`src/rtl/instr_sequencer_pkg.sv`:
```
// Shared constants, state/instruction-kind encodings and the Moore output map
// for the Simple RISC Machine instruction sequencer.
package instr_sequencer_pkg;

  localparam int ST_W = 4;

  typedef enum logic [ST_W-1:0] {
    S_WAIT   = 4'd0,
    S_DECODE = 4'd1,
    S_WR_IMM = 4'd2,
    S_GET_A  = 4'd3,
    S_GET_B  = 4'd4,
    S_ALU    = 4'd5,
    S_WR_REG = 4'd6
  } state_t;

  // Latched in DECODE so the ALU state knows which variant it is running.
  typedef enum logic [1:0] {K_ALU, K_CMP, K_MOV} kind_t;

  localparam logic [2:0] OPC_MOV    = 3'b110;
  localparam logic [2:0] OPC_ALU    = 3'b101;
  localparam logic [1:0] OP_MOV_IMM = 2'b10;
  localparam logic [1:0] OP_MOV_REG = 2'b00;
  localparam logic [1:0] OP_ADD     = 2'b00;
  localparam logic [1:0] OP_CMP     = 2'b01;
  localparam logic [1:0] OP_AND     = 2'b10;
  localparam logic [1:0] OP_MVN     = 2'b11;

  localparam logic [2:0] NSEL_NONE = 3'b000;
  localparam logic [2:0] NSEL_RN   = 3'b100;
  localparam logic [2:0] NSEL_RD   = 3'b010;
  localparam logic [2:0] NSEL_RM   = 3'b001;
  localparam logic [1:0] VSEL_C    = 2'b00;
  localparam logic [1:0] VSEL_IMM  = 2'b10;

  typedef struct packed {
    logic       w;
    logic [2:0] nsel;
    logic [1:0] vsel;
    logic       write;
    logic       loada;
    logic       loadb;
    logic       loadc;
    logic       loads;
    logic       asel;
  } ctrl_out_t;

  function automatic ctrl_out_t state_outs(state_t st, kind_t k);
    ctrl_out_t o;
    o = '0;
    case (st)
      S_WAIT:   o.w = 1'b1;
      S_WR_IMM: begin o.nsel = NSEL_RN; o.vsel = VSEL_IMM; o.write = 1'b1; end
      S_GET_A:  begin o.nsel = NSEL_RN; o.loada = 1'b1; end
      S_GET_B:  begin o.nsel = NSEL_RM; o.loadb = 1'b1; end
      S_ALU: begin
        o.loads = (k == K_CMP);
        o.loadc = (k != K_CMP);
        o.asel  = (k == K_MOV);
      end
      S_WR_REG: begin o.nsel = NSEL_RD; o.vsel = VSEL_C; o.write = 1'b1; end
      default:  o = '0;
    endcase
    return o;
  endfunction

endpackage

```
`src/rtl/instr_sequencer_if.sv`:
```
// Sequencer bus: instruction-register inputs in, datapath control strobes out.
interface instr_sequencer_if #(parameter int VSEL_W = 2);
  logic              s;
  logic [2:0]        opcode;
  logic [1:0]        op;
  logic              w;
  logic [2:0]        nsel;
  logic [VSEL_W-1:0] vsel;
  logic              write;
  logic              loada;
  logic              loadb;
  logic              loadc;
  logic              loads;
  logic              asel;
  logic              bsel;
  logic              illegal;

  modport master (output s, opcode, op,
                  input  w, nsel, vsel, write, loada, loadb, loadc, loads, asel, bsel, illegal);
  modport slave  (input  s, opcode, op,
                  output w, nsel, vsel, write, loada, loadb, loadc, loads, asel, bsel, illegal);
endinterface

```
`src/rtl/instr_sequencer_ctrl_decode.sv`:
```
// Combinational map from {opcode,op} to the state following DECODE,
// the instruction kind used by ALU, and the unsupported-pair flag.
module ctrl_decode
  import instr_sequencer_pkg::*;
(
  input  logic [2:0] opcode,
  input  logic [1:0] op,
  output state_t     next,
  output kind_t      kind,
  output logic       illegal
);
  always_comb begin
    next    = S_WAIT;
    kind    = K_ALU;
    illegal = 1'b0;
    case ({opcode, op})
      {OPC_MOV, OP_MOV_IMM}: next = S_WR_IMM;
      {OPC_MOV, OP_MOV_REG}: begin next = S_GET_B; kind = K_MOV; end
      {OPC_ALU, OP_MVN}:     next = S_GET_B;
      {OPC_ALU, OP_ADD},
      {OPC_ALU, OP_AND}:     next = S_GET_A;
      {OPC_ALU, OP_CMP}:     begin next = S_GET_A; kind = K_CMP; end
      default:               illegal = 1'b1;
    endcase
  end
endmodule

```
`src/rtl/instr_sequencer.sv`:
```
// Moore controller: steps the datapath through one instruction per start
// request; outputs are registered from the next state.
module instr_sequencer
  import instr_sequencer_pkg::*;
#(
  parameter int STATE_W = 4,
  parameter int VSEL_W  = 2
) (
  input  logic               clk,
  input  logic               reset,
  instr_sequencer_if.slave   bus
);
  if (STATE_W != ST_W) begin : g_bad_state_w
    $error("instr_sequencer: STATE_W must match the package state encoding");
  end

  state_t    state, nxt, dec_next;
  kind_t     kind, kind_nxt, dec_kind;
  logic      dec_illegal;
  ctrl_out_t outs;

  ctrl_decode u_decode (
    .opcode  (bus.opcode),
    .op      (bus.op),
    .next    (dec_next),
    .kind    (dec_kind),
    .illegal (dec_illegal)
  );

  always_comb begin
    nxt      = S_WAIT;
    kind_nxt = (state == S_DECODE) ? dec_kind : kind;
    case (state)
      S_WAIT:   nxt = bus.s ? S_DECODE : S_WAIT;
      S_DECODE: nxt = dec_next;
      S_GET_A:  nxt = S_GET_B;
      S_GET_B:  nxt = S_ALU;
      S_ALU:    nxt = (kind == K_CMP) ? S_WAIT : S_WR_REG;
      default:  nxt = S_WAIT;
    endcase
  end

  always_ff @(posedge clk) begin
    if (reset) begin
      state <= S_WAIT;
      kind  <= K_ALU;
      outs  <= state_outs(S_WAIT, K_ALU);
    end else begin
      state <= nxt;
      kind  <= kind_nxt;
      outs  <= state_outs(nxt, kind_nxt);
    end
  end

  // An instruction abandoned by reset must not commit a register or flag write.
  assign bus.w       = outs.w;
  assign bus.nsel    = outs.nsel;
  assign bus.vsel    = VSEL_W'(outs.vsel);
  assign bus.write   = outs.write & ~reset;
  assign bus.loads   = outs.loads & ~reset;
  assign bus.loada   = outs.loada;
  assign bus.loadb   = outs.loadb;
  assign bus.loadc   = outs.loadc;
  assign bus.asel    = outs.asel;
  assign bus.bsel    = 1'b0;
  assign bus.illegal = (state == S_DECODE) & dec_illegal;

endmodule
```
`src/flat_wrapper.sv`:
```
// flat-port wrapper written by rule: the top's interface ports become plain ports
module instr_sequencer_flat import instr_sequencer_pkg::*;
#(
  parameter int STATE_W = 4,
  parameter int VSEL_W  = 2
)
  (clk, reset, bus_s, bus_opcode, bus_op, bus_w, bus_nsel, bus_vsel, bus_write, bus_loada, bus_loadb, bus_loadc, bus_loads, bus_asel, bus_bsel, bus_illegal);
  instr_sequencer_if #(.VSEL_W(VSEL_W)) bus_i ();
  input  logic clk;
  input  logic reset;
  input wire logic [$bits(bus_i.s)-1:0] bus_s;
  input wire logic [$bits(bus_i.opcode)-1:0] bus_opcode;
  input wire logic [$bits(bus_i.op)-1:0] bus_op;
  output wire logic [$bits(bus_i.w)-1:0] bus_w;
  output wire logic [$bits(bus_i.nsel)-1:0] bus_nsel;
  output wire logic [$bits(bus_i.vsel)-1:0] bus_vsel;
  output wire logic [$bits(bus_i.write)-1:0] bus_write;
  output wire logic [$bits(bus_i.loada)-1:0] bus_loada;
  output wire logic [$bits(bus_i.loadb)-1:0] bus_loadb;
  output wire logic [$bits(bus_i.loadc)-1:0] bus_loadc;
  output wire logic [$bits(bus_i.loads)-1:0] bus_loads;
  output wire logic [$bits(bus_i.asel)-1:0] bus_asel;
  output wire logic [$bits(bus_i.bsel)-1:0] bus_bsel;
  output wire logic [$bits(bus_i.illegal)-1:0] bus_illegal;
  assign bus_i.s = bus_s;
  assign bus_i.opcode = bus_opcode;
  assign bus_i.op = bus_op;
  assign bus_w = bus_i.w;
  assign bus_nsel = bus_i.nsel;
  assign bus_vsel = bus_i.vsel;
  assign bus_write = bus_i.write;
  assign bus_loada = bus_i.loada;
  assign bus_loadb = bus_i.loadb;
  assign bus_loadc = bus_i.loadc;
  assign bus_loads = bus_i.loads;
  assign bus_asel = bus_i.asel;
  assign bus_bsel = bus_i.bsel;
  assign bus_illegal = bus_i.illegal;
  instr_sequencer #(.STATE_W(STATE_W), .VSEL_W(VSEL_W)) u_core (.clk(clk), .reset(reset), .bus(bus_i));
endmodule
```
`config.mk`:
```
export PLATFORM = ihp-sg13g2
export DESIGN_NAME = instr_sequencer_flat
export DESIGN_NICKNAME = d
export VERILOG_FILES = /design/src/rtl/instr_sequencer_pkg.sv /design/src/rtl/instr_sequencer_if.sv /design/src/rtl/instr_sequencer_ctrl_decode.sv /design/src/rtl/instr_sequencer.sv /design/src/flat_wrapper.sv
export SDC_FILE = /design/constraint.sdc
export NUM_CORES = 1
export LEC_CHECK = 0
export BUFFER_PORTS_ARGS = -buffer_cell sg13g2_buf_2
export CORE_AREA = 30 30 93 96
export DETAILED_ROUTE_END_ITERATION = 10
export DIE_AREA = 0 0 123 126
export GPL_TIMING_DRIVEN = 0
export SYNTH_ARGS = -nofsm -noshare
export SYNTH_HDL_FRONTEND = slang
export SYNTH_SLANG_ARGS = --single-unit
```
`constraint.sdc`:
```
create_clock -name clk -period 1.15 [get_ports clk]
set_input_delay 0.23 -clock clk [delete_from_list [all_inputs] [get_ports clk]]
set_output_delay 0.23 -clock clk [all_outputs]
set_load 0.02 [all_outputs]
```
==> flow_metrics.env, run 1 <==
export IMPL_run_status="finished, final reports clean"
export IMPL_drc=0
export IMPL_worst_pin_slew_ns=0.171
export IMPL_cts_buffers_inserted=5
export IMPL_critPathMostFrequentCell="buf_2"
export IMPL_synthXorXnorAreaFrac=0
export IMPL_synth_area_leaders="dfrbpq_1 (56%), nor2b_1 (4.5%), and2_1 (3.9%), o21ai_1 (3.9%), buf_1 (3.1%)"
export IMPL_min_path_cells=2
export IMPL_finalCritPeriodShare=0.978
export IMPL_core_area_sq_mm=0.00401
export IMPL_crit_arrival_ns=0.89
export IMPL_wl_per_cell_microns=20.2
export IMPL_cts_root_buf="buf_2"
export IMPL_area_growth_pct=26.4
export IMPL_antenna_found_initial=0
export IMPL_viasPerCell=4.76
export IMPL_place_ws_ns=-0.0671
export IMPL_drive_gt1_frac=0.256
export IMPL_placed_area_sq_mm=0.00169
export IMPL_die_x_microns=123
export IMPL_synthSimpleGateAreaFrac=0.263
export IMPL_p_comb_frac=0.078
export IMPL_fp_row_count=17
export IMPL_netlist_area_sq_mm=0.00140
export IMPL_critPathMaxFanout=5
export IMPL_power_switching_uw=166
export IMPL_drv_fanout=0
export IMPL_slew_violations=0
export IMPL_yosysMostFrequentCell="dfrbpq_1"
export IMPL_ys_warn_count=1
export IMPL_dp_final_hpwl_mm=2.14
export IMPL_sequentialPowerShare=0.730
export IMPL_hold_viol_final=0
export IMPL_maxCapViolations=0
export IMPL_p_total_mw=1.04
export IMPL_fp_dieH_microns=126
export IMPL_grt_pass1_wl_mm=3.95
export IMPL_ys_top_cells_by_count="dfrbpq_1 (16), inv_1 (7), nor2b_1 (7)"
export IMPL_grt_pass1_vias=628
export IMPL_slowest_delay_ns=0.14
export IMPL_leakage_nw=145
export IMPL_cts_reportedPaths_clkPinSlew_ns=0.05
export IMPL_rsz0062_at_grt="no"
export IMPL_setup_viol=0
export IMPL_pin_count=22
export IMPL_nWellTaps=0
export IMPL_ys_seq_elements=16
export IMPL_worstPathCellList="buf_2, nor2b_2, a22oi_1, nand2b_2, and3_1, buf_2"
export IMPL_finalWorstSetupSlack_ns=0.0253
export IMPL_yosysUniqueCellTypes=22
export IMPL_cts_path_max_buffers=2
export IMPL_finalClockSkew_ns=0.00685
export IMPL_crit_path_start_kind="primary input"
export IMPL_grt_remaining_overflow=0
export IMPL_power_density_mw_per_mm2=589
export IMPL_synthMuxAreaShare=0
export IMPL_numPortBuffers=19
export IMPL_ys_seq_area_frac=0.560
export IMPL_slew_headroom=0.932
export IMPL_antenna_left=0
export IMPL_ys_flop_type="dfrbpq_1"
export IMPL_drtPass1Iterations=2
export IMPL_grtUsageTotal=0.0245
export IMPL_p_sw_frac=0.159
export IMPL_cts_sinks=16
export IMPL_h_tree_depth=2
export IMPL_nets=139
export IMPL_final_area_sq_mm=0.00177
export IMPL_p_clk_frac=0.192
export IMPL_cp_required_ns=0.92
export IMPL_synth_compound_area_frac=0.109
export IMPL_holdWs_ns=0.228
export IMPL_cts_tree="done"
export IMPL_end_kind="primary output"
export IMPL_dr_total_vias=614
export IMPL_synthCells=86
export IMPL_slowest_stage="nor2b_2"
export IMPL_synth_top_area_share=0.560
export IMPL_synth_top_area_cell="dfrbpq_1"
export IMPL_crit_type="primary input to primary output"
export IMPL_synth_comb_area_leader="simple AND/OR/NAND/NOR gates"
export IMPL_clk_latency_ns=0.18
export IMPL_grt_max_degree=9
export IMPL_synth_area_per_cell_sq_um=16.3
export IMPL_ir_worst_vdd_v=0.00278
export IMPL_timing_final_crit_period_ns=1.12
export IMPL_routabilityCongestion=0.498
export IMPL_num_fill_cells=260
export IMPL_first_iter_violations=38
export IMPL_worstRegToRegCells=6
export IMPL_antenna_cells=0
export IMPL_hold_path_class="primary input to flop"
export IMPL_dieArea_sq_mm=0.0155
export IMPL_clock_fmax_mhz=889
export IMPL_p_int_uw=877
export IMPL_drt_wl_total_mm=2.60
export IMPL_initial_core_util=0.349
## area by class of cell
| class | count | area [sq um] | share of cell area |
|---|---|---|---|
| Sequential cell | 16 | 786 | 0.444 |
| Multi-Input combinational cell | 55 | 530 | 0.299 |
| Timing Repair Buffer | 22 | 196 | 0.111 |
| Tie cell | 18 | 131 | 0.0738 |
| Clock buffer | 5 | 45.4 | 0.0256 |
| Buffer | 6 | 43.5 | 0.0246 |
| Inverter | 7 | 39.9 | 0.0225 |
## placed cells by master, fill, tap and decap left out, drive strengths merged
| cell type | synthesis | layout |
|---|---|---|
| a21o | 2 | 2 |
| a21oi | 5 | 5 |
| a22oi | 2 | 2 |
| and2 | 7 | 7 |
| and3 | 2 | 2 |
| buf | 6 | 33 |
| dfrbpq | 16 | 16 |
| inv | 7 | 7 |
| nand2 | 6 | 6 |
| nand2b | 1 | 1 |
| nand3 | 3 | 3 |
| nand3b | 1 | 1 |
| nand4 | 3 | 3 |
| nor2 | 5 | 5 |
| nor2b | 9 | 9 |
| nor3 | 3 | 3 |
| o21ai | 6 | 6 |
| tiehi | 1 | 16 |
| tielo | 1 | 2 |
## flip-flops by register name, summed over array words and instances, names as in the netlist
| signal | flops |
|---|---|
| u_core.bus.nsel | 3 |
| u_core.state | 3 |
| u_core.kind | 2 |
| u_core.outs | 2 |
| u_core.bus.asel | 1 |
| u_core.bus.loada | 1 |
| u_core.bus.loadb | 1 |
| u_core.bus.loadc | 1 |
| u_core.bus.vsel | 1 |
| u_core.bus.w | 1 |
## through the flow
step           utilization  setup TNS, ns  std cells
2_1_floorplan            -              0        102
3_3_place_gp         0.421        -0.0370        121
3_5_place_dp         0.421        -0.0671        121
4_1_cts              0.436              0        128
5_1_grt              0.442              0        129
6_report             0.442              0        129
## cell families (layout without fill, tap and decap cells)
group,Yosys count,after routing
and+or+nand+nor,40,40
DFF,16,16
AOI/OAI and AO/OA,15,15
buffers and inverters,13,40
other,2,18
## timing repair
action,CTS,global route
hold endpoints to repair,0,0
gates cloned,0,0
gates resized for setup,0,4
setup buffers,2,1
pin swaps,0,1
hold buffers,0,0
endpoints found under the setup margin,1,1
## metal layers
| metal | track usage | wire [microns] | up-vias |
|---|---|---|---|
| Metal1 | - | - | 360 |
| Metal2 | 0.0636 | 1480 | 254 |
| Metal3 | 0.0378 | 1120 | 0 |
| Metal4 | 0 | 0 | 0 |
| Metal5 | 0 | 0 | - |
## final timing paths
path | from | end | slack, ns
setup / recovery | bus_opcode[0] | bus_illegal | 0.03
hold / removal | reset | u_core.kind[1] | 0.23
setup reg to reg | u_core.state[0] | u_core.bus.w | 0.11
hold reg to reg | u_core.kind[1] | u_core.kind[1] | 0.32
## critical path, delay by kind of cell
family	cells	cell delay, ns
compound gates	1	0.12
simple gates	3	0.38
buf+inv	2	0.16
## power groups by stage
stage          logic, mW  registers, mW  clock network (mW)
6_report          0.0812          0.762               0.200
5_1_grt           0.0892          0.760               0.233
4_1_cts           0.0775          0.761               0.210
3_5_place_dp      0.0755          0.772                   0
3_3_place_gp      0.0733          0.771                   0
2_1_floorplan     0.0462          0.773                   0
Power figures use the tool's default switching activity.
==> run 2: changes to the inputs <==
--- a/config.mk
+++ b/config.mk
@@ -6,10 +6,10 @@
 export NUM_CORES = 1
 export LEC_CHECK = 0
 export BUFFER_PORTS_ARGS = -buffer_cell sg13g2_buf_2
-export CORE_AREA = 30 30 93 96
+export CORE_AREA = 24 24 87 90
 export DETAILED_ROUTE_END_ITERATION = 10
-export DIE_AREA = 0 0 123 126
-export GPL_TIMING_DRIVEN = 0
+export DIE_AREA = 0 0 111 114
+export GPL_TIMING_DRIVEN = 1
 export SYNTH_ARGS = -nofsm -noshare
 export SYNTH_HDL_FRONTEND = slang
 export SYNTH_SLANG_ARGS = --single-unit
==> flow_metrics.env, run 2 (synthesized netlist as in run 1, its figures left out) <==
export IMPL_grt_max_degree=9
export IMPL_power_density_mw_per_mm2=600
export IMPL_crit_arrival_ns=0.88
export IMPL_slew_headroom=0.925
export IMPL_crit_path_start_kind="primary input"
export IMPL_ir_worst_vdd_v=0.00262
export IMPL_cts_root_buf="buf_2"
export IMPL_drtPass1Iterations=4
export IMPL_crit_reg2reg_launch="u_core.state[0]"
export IMPL_grt_remaining_overflow=0
export IMPL_cts_buffers_inserted=5
export IMPL_power_switching_uw=164
export IMPL_drc=0
export IMPL_fp_dieH_microns=114
export IMPL_core_area_sq_mm=0.00380
export IMPL_slew_violations=0
export IMPL_p_clk_frac=0.192
export IMPL_cts_path_max_buffers=2
export IMPL_antenna_cells=0
export IMPL_grt_pass1_wl_mm=3.95
export IMPL_area_growth_pct=23.7
export IMPL_nWellTaps=0
export IMPL_hold_path_class="primary input to flop"
export IMPL_end_kind="primary output"
export IMPL_wl_per_cell_microns=19.9
export IMPL_finalCritPeriodShare=0.963
export IMPL_cts_tree="done"
export IMPL_cts_reportedPaths_clkPinSlew_ns=0.05
export IMPL_setup_viol=0
export IMPL_rsz0062_at_grt="no"
export IMPL_grt_pass1_vias=632
export IMPL_dieArea_sq_mm=0.0127
export IMPL_pin_count=22
export IMPL_crit_type="primary input to primary output"
export IMPL_crit_path_end="bus_illegal"
export IMPL_timing_final_crit_period_ns=1.11
export IMPL_h_tree_depth=2
export IMPL_drive_gt1_frac=0.248
export IMPL_drt_wl_total_mm=2.49
export IMPL_p_comb_frac=0.076
export IMPL_worstSetupStartpoint="bus_opcode[1]"
export IMPL_drv_fanout=0
export IMPL_clk_latency_ns=0.18
export IMPL_numPortBuffers=19
export IMPL_worstRegToRegCells=6
export IMPL_routabilityCongestion=0.501
export IMPL_antenna_left=0
export IMPL_die_x_microns=111
export IMPL_finalClockSkew_ns=0.00277
export IMPL_final_area_sq_mm=0.00173
export IMPL_hold_viol_final=0
export IMPL_fp_row_count=16
export IMPL_p_sw_frac=0.158
export IMPL_cts_sinks=16
export IMPL_clock_fmax_mhz=903
export IMPL_run_status="finished, final reports clean"
export IMPL_placed_area_sq_mm=0.00166
export IMPL_final_cell_mix="buf_2 (25), tiehi (16), dfrbpq_1 (14)"
export IMPL_worst_pin_slew_ns=0.188
export IMPL_antenna_found_initial=0
export IMPL_mostFrequentLayoutCell="buf_2"
export IMPL_viasPerCell=5.06
export IMPL_r2r_setup_slack_ns=0.09
export IMPL_nets=135
export IMPL_leakage_nw=133
export IMPL_first_iter_violations=67
export IMPL_critPathMaxFanout=3
export IMPL_p_int_uw=876
export IMPL_reg2reg_to="u_core.outs[1]"
export IMPL_sequentialPowerShare=0.732
export IMPL_dr_total_vias=632
export IMPL_initial_core_util=0.368
export IMPL_cp_required_ns=0.92
export IMPL_num_fill_cells=251
export IMPL_final_setup_tns_ns=0
export IMPL_maxCapViolations=0
export IMPL_grtUsageTotal=0.0299
export IMPL_dp_final_hpwl_mm=1.98
run 2: cell count changes in the layout (fill, tap and decap cells not counted):
cell | previous run | this run
dfrbpq_2 | 1 | 2
inv_1 | 6 | 7
nand2b_1 | 0 | 1
nand2b_2 | 1 | 0
nor2b_2 | 3 | 2
dfrbpq_1 | 15 | 14
buf_1 | 8 | 4
inv_2 | 1 | 0
nor2b_1 | 6 | 7
run 2: cell type report:
type | instances | area [sq um] | area share
Sequential cell | 16 | 787 | 0.454
Multi-Input combinational cell | 55 | 521 | 0.301
Timing Repair Buffer | 24 | 210 | 0.121
Tie cell | 18 | 131 | 0.0754
Clock buffer | 5 | 45.4 | 0.0262
Inverter | 7 | 38.1 | 0.0220
run 2: worst min path at each step:
stage / slack [ns] / cells past startpoint / to / start
6_report: 0.24 / 2 / u_core.kind[1] / reset
5_1_grt: 0.23 / 2 / u_core.kind[1] / reset
4_1_cts: 0.24 / 2 / u_core.kind[1] / reset
3_5_place_dp: 0.30 / 2 / u_core.bus.asel / u_core.kind[1]
3_3_place_gp: 0.30 / 2 / u_core.bus.asel / u_core.kind[1]
2_1_floorplan: 0.27 / 2 / u_core.kind[1] / u_core.kind[1]
run 2: metal layers:
layer	vias up	wire length, microns	part of all wire	GRT usage
Metal1	352	-	-	-
Metal2	267	1390	0.56	0.0783
Metal3	13	1060	0.43	0.0458
Metal4	0	39	0.016	0
Metal5	-	0	0	0
run 2: worst max-delay path: stages:
cell and delay [ns]:
buf_2 0.06, nor2b_1 0.15, a22oi_1 0.10, nand2b_1 0.14
and3_1 0.11, buf_2 0.09
run 2: power groups by stage:
stage               sequential, mW  clock, mW  combinational [mW]
floorplan                    0.773          0              0.0462
global placement             0.771          0              0.0730
detailed placement           0.771          0              0.0743
CTS                          0.760      0.209              0.0760
global route                 0.760      0.235              0.0887
finish                       0.762      0.200              0.0789
run 2: per-stage QoR:
stage	cells	util	hold WS, ns	power (mW)	worst slack [ns]
after floorplan	102	-	0.274	0.819	0.183
after global placement	117	0.437	0.298	0.844	0.0534
final	125	0.456	0.239	1.04	0.0423
after global routing	125	0.456	0.226	1.08	0.0143
after detailed placement	117	0.437	0.296	0.846	0.0352
after CTS	123	0.450	0.240	1.05	0.00969
run 2: timing repair:
action | CTS | global route
pin swaps | 0 | 1
gates cloned | 0 | 0
setup endpoints to repair | 1 | 3
resized for setup | 0 | 2
hold buffers | 0 | 0
setup buffers | 1 | 2
==> run 3: changes to the inputs <==
--- a/config.mk
+++ b/config.mk
@@ -10,6 +10,7 @@
 export DETAILED_ROUTE_END_ITERATION = 10
 export DIE_AREA = 0 0 111 114
 export GPL_TIMING_DRIVEN = 1
+export REMOVE_ABC_BUFFERS = 1
 export SYNTH_ARGS = -nofsm -noshare
 export SYNTH_HDL_FRONTEND = slang
 export SYNTH_SLANG_ARGS = --single-unit
==> flow_metrics.env, run 3 (synthesized netlist as in run 1, its figures left out) <==
export IMPL_stdcell_count=126
export IMPL_drc=0
export IMPL_h_tree_depth=2
export IMPL_cts_tree="done"
export IMPL_grt_pass1_wl_mm=4.21
export IMPL_setup_viol=0
export IMPL_clk_latency_ns=0.18
export IMPL_grt_max_degree=9
export IMPL_area_growth_pct=24.7
export IMPL_drv_fanout=0
export IMPL_leakage_nw=131
export IMPL_critPathMaxFanout=5
export IMPL_grt_pass1_vias=663
export IMPL_cp_required_ns=0.92
export IMPL_cts_reportedPaths_clkPinSlew_ns=0.04
export IMPL_crit_type="primary input to primary output"
export IMPL_metal3WireLength_mm=1.10
export IMPL_drive_gt1_frac=0.254
export IMPL_final_setup_tns_ns=0
export IMPL_clock_fmax_mhz=926
export IMPL_p_total_mw=1.04
export IMPL_multiInputGateArea_sq_um=530
export IMPL_end_kind="primary output"
export IMPL_initial_core_util=0.368
export IMPL_dieArea_sq_mm=0.0127
export IMPL_fp_row_count=16
export IMPL_antenna_left=0
export IMPL_routabilityCongestion=0.500
export IMPL_num_fill_cells=250
export IMPL_mostFrequentLayoutCell="buf_2"
export IMPL_ir_worst_vdd_v=0.00314
export IMPL_worst_pin_slew_ns=0.185
export IMPL_postCtsHoldBufs=0
export IMPL_timing_final_crit_period_ns=1.08
export IMPL_viasPerCell=4.87
export IMPL_drtPass1Iterations=4
export IMPL_numPortBuffers=19
export IMPL_slew_violations=0
export IMPL_crit_arrival_ns=0.85
export IMPL_hold_path_class="primary input to flop"
export IMPL_grt_remaining_overflow=0
export IMPL_final_seq_area_sq_um=786
export IMPL_finalClockSkew_ns=0.00476
export IMPL_wl_per_cell_microns=20.6
export IMPL_finalCritPeriodShare=0.939
export IMPL_dp_final_hpwl_mm=2.11
export IMPL_maxCapViolations=0
export IMPL_nWellTaps=0
export IMPL_routed_wl_metal4_microns=47
export IMPL_power_density_mw_per_mm2=594
export IMPL_metal2_length_mm=1.44
export IMPL_crit_path_start_kind="primary input"
export IMPL_final_cell_mix="buf_2 (25), tiehi (16), dfrbpq_1 (15)"
export IMPL_slew_headroom=0.926
export IMPL_core_area_sq_mm=0.00380
export IMPL_top_layer="Metal4"
export IMPL_cts_buffers_inserted=5
export IMPL_run_status="finished, final reports clean"
export IMPL_rsz0062_at_grt="no"
export IMPL_pin_count=22
export IMPL_die_x_microns=111
export IMPL_antenna_found_initial=0
export IMPL_utilization=0.459
export IMPL_fp_dieH_microns=114
export IMPL_dr_total_vias=614
export IMPL_cts_root_buf="buf_2"
export IMPL_cts_sinks=16
export IMPL_drt_wl_total_mm=2.59
export IMPL_antenna_cells=0
export IMPL_hold_viol_final=0
export IMPL_dp_cells=117
export IMPL_grtUsageTotal=0.0317
export IMPL_cts_path_max_buffers=2
export IMPL_first_iter_violations=71
export IMPL_nets=136
## run 3: cell count changes in the layout (fill, tap and decap cells not counted)
cell / previous run / this run
buf_1: 4 / 5
dfrbpq_1: 14 / 15
dfrbpq_2: 2 / 1
nand2b_1: 1 / 0
nand2b_2: 0 / 1
nor2b_1: 7 / 6
nor2b_2: 2 / 3
## run 3: metrics by stage
step           instance area [sq um]  hold WS, ns  setup slack [ns]
2_1_floorplan                   1470        0.274             0.183
3_3_place_gp                    1660        0.296            0.0516
3_5_place_dp                    1660        0.302            0.0273
4_1_cts                         1710        0.240           0.00358
5_1_grt                         1750        0.234           0.00753
6_report                        1750        0.244            0.0696
## run 3: critical path, stage by stage
cell and delay (ns):
buf_2 0.08, and2_1 0.08, a22oi_1 0.11, nand2b_2 0.13, and3_1 0.12, buf_2 0.10
## run 3: path summary, 6_finish.rpt
| kind | startpoint | endpoint | slack [ns] | cells after the start |
|---|---|---|---|---|
| hold / removal | reset | u_core.state[0] | 0.24 | 2 |
| hold reg to reg | u_core.kind[1] | u_core.bus.asel | 0.32 | 2 |
| setup reg to reg | u_core.state[0] | u_core.outs[1] | 0.10 | 6 |
| setup / recovery | bus_op[0] | bus_illegal | 0.07 | 6 |
## run 3: power breakdown
group / internal [mW] / switching (mW) / total (mW)
Sequential: 0.759 / 0.00306 / 0.762
Combinational: 0.0329 / 0.0486 / 0.0815
Clock: 0.0857 / 0.109 / 0.195
## run 3: what timing repair did
| action | 4_1_cts | 5_1_grt |
|---|---|---|
| setup endpoints to repair | 1 | 3 |
| resized for setup | 0 | 3 |
| cloned | 0 | 0 |
| pin swaps | 0 | 1 |
| setup buffers | 1 | 3 |
## run 3: final cells by class
class / count / area share
sequential: 16 / 0.450
multi-input combinational: 55 / 0.303
timing repair buffer: 25 / 0.125
tie: 18 / 0.0748
clock buffer: 5 / 0.0260
inverter: 7 / 0.0218
## run 3: routing by layer
metal | up-vias | global-route usage
Metal4 | 0 | 0
Metal3 | 12 | 0.0489
Metal5 | - | 0
Metal2 | 249 | 0.0825
Metal1 | 353 | -
